### src/rtl/ram_port_arbiter_pkg.sv
// ram_port_arbiter_pkg: shared types and helpers for the RAM port arbiter
//   arb_state_t  arbiter FSM states (IDLE, ACCESS, DONE)
//   OWNER_*      owner encoding used by arbitration
//   cnt_width    wait-counter width for a given wait-state count
package ram_port_arbiter_pkg;
    typedef enum logic [1:0] {IDLE, ACCESS, DONE} arb_state_t;
    localparam logic OWNER_FETCH = 1'b0;
    localparam logic OWNER_DATA  = 1'b1;
    function automatic int cnt_width(input int w);
        return (w < 1) ? 1 : $clog2(w + 1);
    endfunction
endpackage

### src/rtl/ram_port_arbiter_mem_wait_timer.sv
// mem_wait_timer: loadable down-counter for RAM wait states
//   clk, Reset_n  clock, async active-low reset
//   load, value   load counter with value
//   dec           decrement while non-zero
//   zero          counter is zero
module mem_wait_timer #(
    parameter int CW = 1
) (
    input  logic          clk,
    input  logic          Reset_n,
    input  logic          load,
    input  logic          dec,
    input  logic [CW-1:0] value,
    output logic          zero
);
    logic [CW-1:0] cnt;
    always_ff @(posedge clk or negedge Reset_n)
        if (!Reset_n) cnt <= '0;
        else if (load) cnt <= value;
        else if (dec && cnt != '0) cnt <= cnt - CW'(1);
    assign zero = (cnt == '0);
endmodule

### src/rtl/ram_port_arbiter.sv
// ram_port_arbiter: shares one single-port RAM between fetch and load/store paths
//   fetch port : f_req, f_addr -> f_gnt, f_done
//   data port  : d_req, d_we, d_addr, d_wdata -> d_gnt, d_done
//   RAM side   : ram_addr, ram_wdata, ReadRAM, WriteRAM <- ram_rdata
//   rdata      : last completed read, busy: FSM not idle
//   ARB_RR_EN  : alternate owner on contested requests (default: data wins)
module ram_port_arbiter
    import ram_port_arbiter_pkg::*;
#(
    parameter int ADDR_W   = 9,
    parameter int DATA_W   = 32,
    parameter int MEM_WAIT = 1
) (
    input  logic              clk,
    input  logic              Reset_n,
    input  logic              f_req,
    input  logic [ADDR_W-1:0] f_addr,
    output logic              f_gnt,
    output logic              f_done,
    input  logic              d_req,
    input  logic              d_we,
    input  logic [ADDR_W-1:0] d_addr,
    input  logic [DATA_W-1:0] d_wdata,
    output logic              d_gnt,
    output logic              d_done,
    output logic [DATA_W-1:0] rdata,
    output logic [ADDR_W-1:0] ram_addr,
    output logic [DATA_W-1:0] ram_wdata,
    input  logic [DATA_W-1:0] ram_rdata,
    output logic              ReadRAM,
    output logic              WriteRAM,
    output logic              busy
);
    localparam int CW = cnt_width(MEM_WAIT);
    arb_state_t state;
    logic pick, sel_we, zero;
`ifdef ARB_RR_EN
    logic last_owner;
    assign pick = d_req & (!f_req | last_owner == OWNER_FETCH);
`else
    assign pick = d_req;
`endif
    assign sel_we = pick & d_we;
    mem_wait_timer #(.CW(CW)) u_timer (
        .clk    (clk),
        .Reset_n(Reset_n),
        .load   (state == IDLE && (f_req || d_req)),
        .dec    (state == ACCESS),
        .value  (CW'(MEM_WAIT)),
        .zero   (zero)
    );
    // WriteRAM stays high for the whole ACCESS state, so it doubles as the latched we
    always_ff @(posedge clk or negedge Reset_n)
        if (!Reset_n) begin
            state     <= IDLE;
            f_gnt     <= 1'b0;
            d_gnt     <= 1'b0;
            f_done    <= 1'b0;
            d_done    <= 1'b0;
            rdata     <= '0;
            ram_addr  <= '0;
            ram_wdata <= '0;
            ReadRAM   <= 1'b0;
            WriteRAM  <= 1'b0;
            busy      <= 1'b0;
`ifdef ARB_RR_EN
            last_owner <= OWNER_DATA;
`endif
        end else
            case (state)
                IDLE:
                    if (f_req || d_req) begin
                        state     <= ACCESS;
                        busy      <= 1'b1;
                        f_gnt     <= pick == OWNER_FETCH;
                        d_gnt     <= pick == OWNER_DATA;
                        ReadRAM   <= !sel_we;
                        WriteRAM  <= sel_we;
                        ram_addr  <= pick ? d_addr : f_addr;
                        ram_wdata <= pick ? d_wdata : ram_wdata;
`ifdef ARB_RR_EN
                        last_owner <= pick;
`endif
                    end
                ACCESS:
                    if (zero) begin
                        state    <= DONE;
                        ReadRAM  <= 1'b0;
                        WriteRAM <= 1'b0;
                        f_done   <= f_gnt;
                        d_done   <= d_gnt;
                        rdata    <= WriteRAM ? rdata : ram_rdata;
                    end
                DONE: begin
                    state  <= IDLE;
                    f_gnt  <= 1'b0;
                    d_gnt  <= 1'b0;
                    f_done <= 1'b0;
                    d_done <= 1'b0;
                    busy   <= 1'b0;
                end
                default: state <= IDLE;
            endcase
endmodule

### config.mk
export PLATFORM = ihp-sg13g2
export DESIGN_NAME = ram_port_arbiter
export DESIGN_NICKNAME = d
export VERILOG_FILES = /design/src/rtl/ram_port_arbiter_pkg.sv /design/src/rtl/ram_port_arbiter_mem_wait_timer.sv /design/src/rtl/ram_port_arbiter.sv
export SDC_FILE = /design/constraint.sdc
export NUM_CORES = 1
export LEC_CHECK = 0
export ABC_AREA = 0
export BUFFER_PORTS_ARGS = -buffer_cell sg13g2_buf_2
export CAP_MARGIN = 20
export CELL_PAD_IN_SITES_DETAIL_PLACEMENT = 0
export CELL_PAD_IN_SITES_GLOBAL_PLACEMENT = 1
export CORE_MARGIN = 22
export CORE_UTILIZATION = 40
export CTS_BUF_LIST = sg13g2_buf_2 sg13g2_buf_4 sg13g2_buf_8
export DETAILED_ROUTE_END_ITERATION = 8
export PLACE_DENSITY_LB_ADDON = 0.1
export SLEW_MARGIN = 30
export SYNTH_ARGS = -nofsm -noshare
export SYNTH_HDL_FRONTEND = slang
export SYNTH_HIERARCHICAL = 1
export SYNTH_SLANG_ARGS = --single-unit
### constraint.sdc
create_clock -name clk -period 1.19 [get_ports clk]
set_clock_uncertainty 0.05 [all_clocks]
set_input_delay 0.119 -clock clk [delete_from_list [all_inputs] [get_ports clk]]
set_output_delay 0.119 -clock clk [all_outputs]
set_load 0.01 [all_outputs]
Word-level counts from Yosys, hierarchy flattened:

Cells that the tools add are included.
Widths: inputs -> output; s select.

* reductions and logical operators: 16
* bitwise gates (word level): 4
* muxes and demuxes: 21
* equal/unequal tests: 4
* $add $sub $neg: 1

Operator list (count)
* $pmux 1 s2: 7
* $mux 1: 10
* $mux 9: 1
* $reduce_and 3->1: 3
* $reduce_and 2->1: 4
* $reduce_bool 2->1: 4
* $mux 2: 2
* $pmux 2 s2: 1
* $not 1->1: 3
* $eq 2x1->1 const B: 1
* $eq 2x2->1 const B: 1
* $logic_and 1x1->1: 2
* $logic_not 2->1: 1
* $ne 2x1->1 const B: 1
* $ne 2x2->1 const B: 1
* $and 1x1->1: 1
* $logic_not 1->1: 1
* $logic_or 1x1->1: 1
* $sub 1x1->1 const B: 1

* output and inout bits: 80
* word-level logic and storage cells: 58
* bits in registers: 83

Logic depth before layout (Yosys ltp):

* depth in word-level cells: 4
* depth in mapped cells: 6
* mapped depth without buffers: 5

Modules after synthesis:

The synthesis kept the hierarchy.

Modules (own cells, without submodules)
* ram_port_arbiter: area each 5960.1 um^2, times used 1, cells each 210, seq. area each 4017.1 um^2
* mem_wait_timer: area each 79.8 um^2, times used 1, cells each 5, seq. area each 49.0 um^2

Worst setup path before layout:

Ideal clock, no wire load.

* kind: flip-flop to flip-flop
* start point: register state[1]
* end point: register rdata[10]
* arrival: 0.898 ns
* stages on the path, launching flop included: 6
* setup time: 0.122 ns
* buffers on the path: 2
* setup slack: 0.121 ns
* clock period less this slack: 1.069 ns
* path through: dfrbpq_1 buf_8 nand3b_1 nor2_2 buf_8 mux2_1

* word-level cells in the longest chain between the ends: 2

Ends and longest elaborated chain
* start: declaration: line ram_port_arbiter.sv:35 `arb_state_t state;`
* start signal: assignment: line ram_port_arbiter.sv:55 `state <= IDLE;`
* start signal: assignment: line ram_port_arbiter.sv:73 `state <= ACCESS;`
* start signal: assignment: line ram_port_arbiter.sv:87 `state <= DONE;`
* $eq 2x1->1: line ram_port_arbiter.sv:70 `case (state)`
* $reduce_and 3->1 (no source line)
* end signal: assignment: line ram_port_arbiter.sv:92 `rdata <= WriteRAM ? rdata : ram_rdata;`
* end: declaration: line ram_port_arbiter.sv:26 `output logic [DATA_W-1:0] rdata,`

No other way between the ends.
A chain may end at the register's enable or synchronous reset.

Worst setup path after layout:

* start point: register state[0]
* end point: register ram_wdata[23]

* word-level cells in the longest chain between the ends: 2

Ends and longest elaborated chain
* $logic_not 2->1: line ram_port_arbiter.sv:70
* $reduce_and 3->1 (no source line)
* end signal: assignment: line ram_port_arbiter.sv:80 `ram_wdata <= pick ? d_wdata : ram_wdata;`
* end: declaration: line ram_port_arbiter.sv:28 `output logic [DATA_W-1:0] ram_wdata,`

No other way between the ends.

==> results.md <==
* Most frequent cells in the layout: buf_2 (170), dfrbpq_1 (83), dlygate4sd3_1 (82)
* DP HPWL at 11.1 mm
* Cells after synthesis at 215
* Power Internal at 8.82 mW
* IO Pins at 167
* Max Cap Viol at 0
* Failing checks: max-fanout violations
* Distinct cells, synth at 21
* RSZ-0062 raised after global routing: no
* Final Routed Wirelength at 15.3 mm
* Crit path time final at 1.08 ns
* GRT Total Usage at 7.42%
* CTS max path bufs at 2
* Largest net degree at the start of global routing at 17
* Cts hold-fix bufs at 69
* Fin crit share at 90.9%
* Crit path max fanout at 8
* WL/cell at 29.6 um
* Fin nets at 593
* Syn_nets at 302
* NetSw at 2.63 mW
* Final GP Congestion at 0.602
* Vias in the first global route at 3008
* Final Max Slew Viols at 0
* Crit path capture type: flop
* Initial antenna violation count at 0
* Commonest non-fill, non-tap cell in the layout: buf_2
* Cts bufs inserted at 17
* Syn Area/Cell at 28.1 um2
* First-pass GRT wire length at 22.5 mm
* Antenna-violating nets left at 0
* Clock-pin slew on the worst setup and hold paths at 0.03 ns
* Placed cells at 405
* Worst IR drop on VDD at 14.2 mV
* CTS tree: built
* Vias at 2669
* Pleak at 420 nW
* Later-pin clock latency in the skew report at 0.33 ns
* Sw Share at 23.0%
* Slew @ Worst Pin at 0.231 ns
* Overflow after GRT at 0
* Fin util at 64.5%
* Clock share of power at 15.7%
* Max-fanout violation count at 1
* Min-Delay Path Class: in -> reg
* Initial core utilization at 40.8%
* Die Wd at 167 um
* Status: complete, but fails checks
* Highest Clock Rate at 924 MHz
* Share of cells above drive strength 1 at 37.9%
* Via-per-instance ratio at 5.16
* Final-report hold violation count at 0
* Root Driver: buf_4
* Antenna Diode Count at 0
* Post-CTS sizing at 0
* DR iter-0 viols at 123
* Worst Setup Start Kind: flop
* Main synth FF type: dfrbpq_1
* Area Growth Syn to Fin at 58.1%
* Wire length on Metal3 at 6.70 mm
* Power Density at 1200 nW/um2
* Finish-stage setup viols at 0
* Drt pass-1 iters at 4
* Setup slack, reg-to-reg at 0.11 ns
* Fin cells at 517
* Residual DRC count at 0
* WL Metal4 at 53 um
* DIE AREA at 27900 um2
* Setup CP Type: reg -> reg
* Combinational Power Share at 30.8%
* Mapped cell area at 6040 um2
* Core Footprint at 14800 um2
* IO buf count at 166
* YS warnings at 4
* H-tree depth at 4
* Row Count at 32
* WP data arrival at 1.25 ns
* FF+latch count, synth at 83
* Setup_tns at 0 ns
* Post-synthesis sequential area ratio at 67.3%
* Reg power frac at 53.6%
* Clock tree sinks at 83
* Setup bufs post-CTS at 0
* DRT Metal2 WL at 8.53 mm
* Tapcell count at 0
* WP data required at 1.36 ns
* Min Hold Slack at 0.0206 ns
* Rel. slew slack at 90.8%
* Die height at 167 um
==> cells by family (layout without fill, tap and decap cells) <==
group,Yosys count,count (layout),synth area share (%)
flip-flops,83,83,67.3
other,1,1,0.120
buffers and inverters,16,318,2.97
multiplexers,82,82,24.7
AO/OA/AOI/OAI,13,13,2.10
AND/OR/NAND/NOR,20,20,2.82
==> layer usage <==
| metal | up-vias | share of wire [%] | GRT usage, % |
|---|---|---|---|
| Metal1 | 1414 | - | - |
| Metal2 | 1238 | 56 | 18.6 |
| Metal3 | 17 | 44 | 11.8 |
| Metal4 | 0 | 0.35 | 0 |
| Metal5 | - | 0 | 0 |
==> cell type report <==
type / instances / area, um2
Tie cell: 1 / 7.26
Clock inverter: 13 / 70.8
Clock buffer: 17 / 392
Inverter: 6 / 32.7
Fill cell: 691 / 5250
Sequential cell: 83 / 4070
Multi-Input combinational cell: 115 / 1790
Timing Repair Buffer: 282 / 3200
==> cell usage after synthesis, types with 2 or more instances <==
library cell	instances	area share, %
a21oi_1	3	0.45
a22oi_1	5	0.90
buf_2	5	0.75
buf_8	4	1.6
dfrbpq_1	83	67
inv_1	6	0.54
mux2_1	81	24
nand2_1	6	0.72
nand2b_1	2	0.30
nor2_1	3	0.36
o21ai_1	5	0.75
or2_1	3	0.45
==> sequential cells by signal (all words and copies together), names as in the netlist <==
name         cells
ram_wdata       32
f_gnt            1
state            2
ram_addr         9
f_done           1
ReadRAM          1
rdata           32
d_done           1
WriteRAM         1
u_timer/cnt      1
busy             1
d_gnt            1
==> worst max-delay path, stage by stage (launching register included) <==
cell and delay, ns:
dfrbpq_1 0.23, nor2_1 0.13, and2_1 0.14, buf_8 0.09, buf_2 0.15, mux2_1 0.19
==> stage by stage <==
step	total power [mW]	worst slack (ns)	cell area, um2
2_1_floorplan	7.95	0.121	6040
3_3_place_gp	9.52	0.138	7750
3_5_place_dp	9.55	0.109	7750
4_1_cts	11.5	0.0961	9340
5_1_grt	12.0	0.0224	9550
6_report	11.5	0.108	9550
==> path summary, 6_finish.rpt <==
path | start | endpoint | cells past startpoint
min reg2reg | busy$_DFFE_PN0P_ | busy$_DFFE_PN0P_ | 2
max | state[0]$_DFFE_PN0P_ | ram_wdata[23]$_DFFE_PN0P_ | 5
max in group asynchronous | Reset_n | state[1]$_DFFE_PN0P_ | 4
min in group asynchronous | Reset_n | ram_wdata[13]$_DFFE_PN0P_ | 2
max reg2reg | state[0]$_DFFE_PN0P_ | ram_wdata[23]$_DFFE_PN0P_ | 5
min | d_addr[5] | ram_addr[5]$_DFFE_PN0P_ | 3
==> power groups by stage <==
stage	clock, mW	sequential [mW]	combinational [mW]
after CTS	1.84	6.15	3.53
after detailed placement	0	6.17	3.37
final	1.79	6.14	3.52
after global routing	1.95	6.26	3.80
after floorplan	0	6.37	1.58
after global placement	0	6.17	3.35
Note: power is estimated with default switching activity, not from simulation.
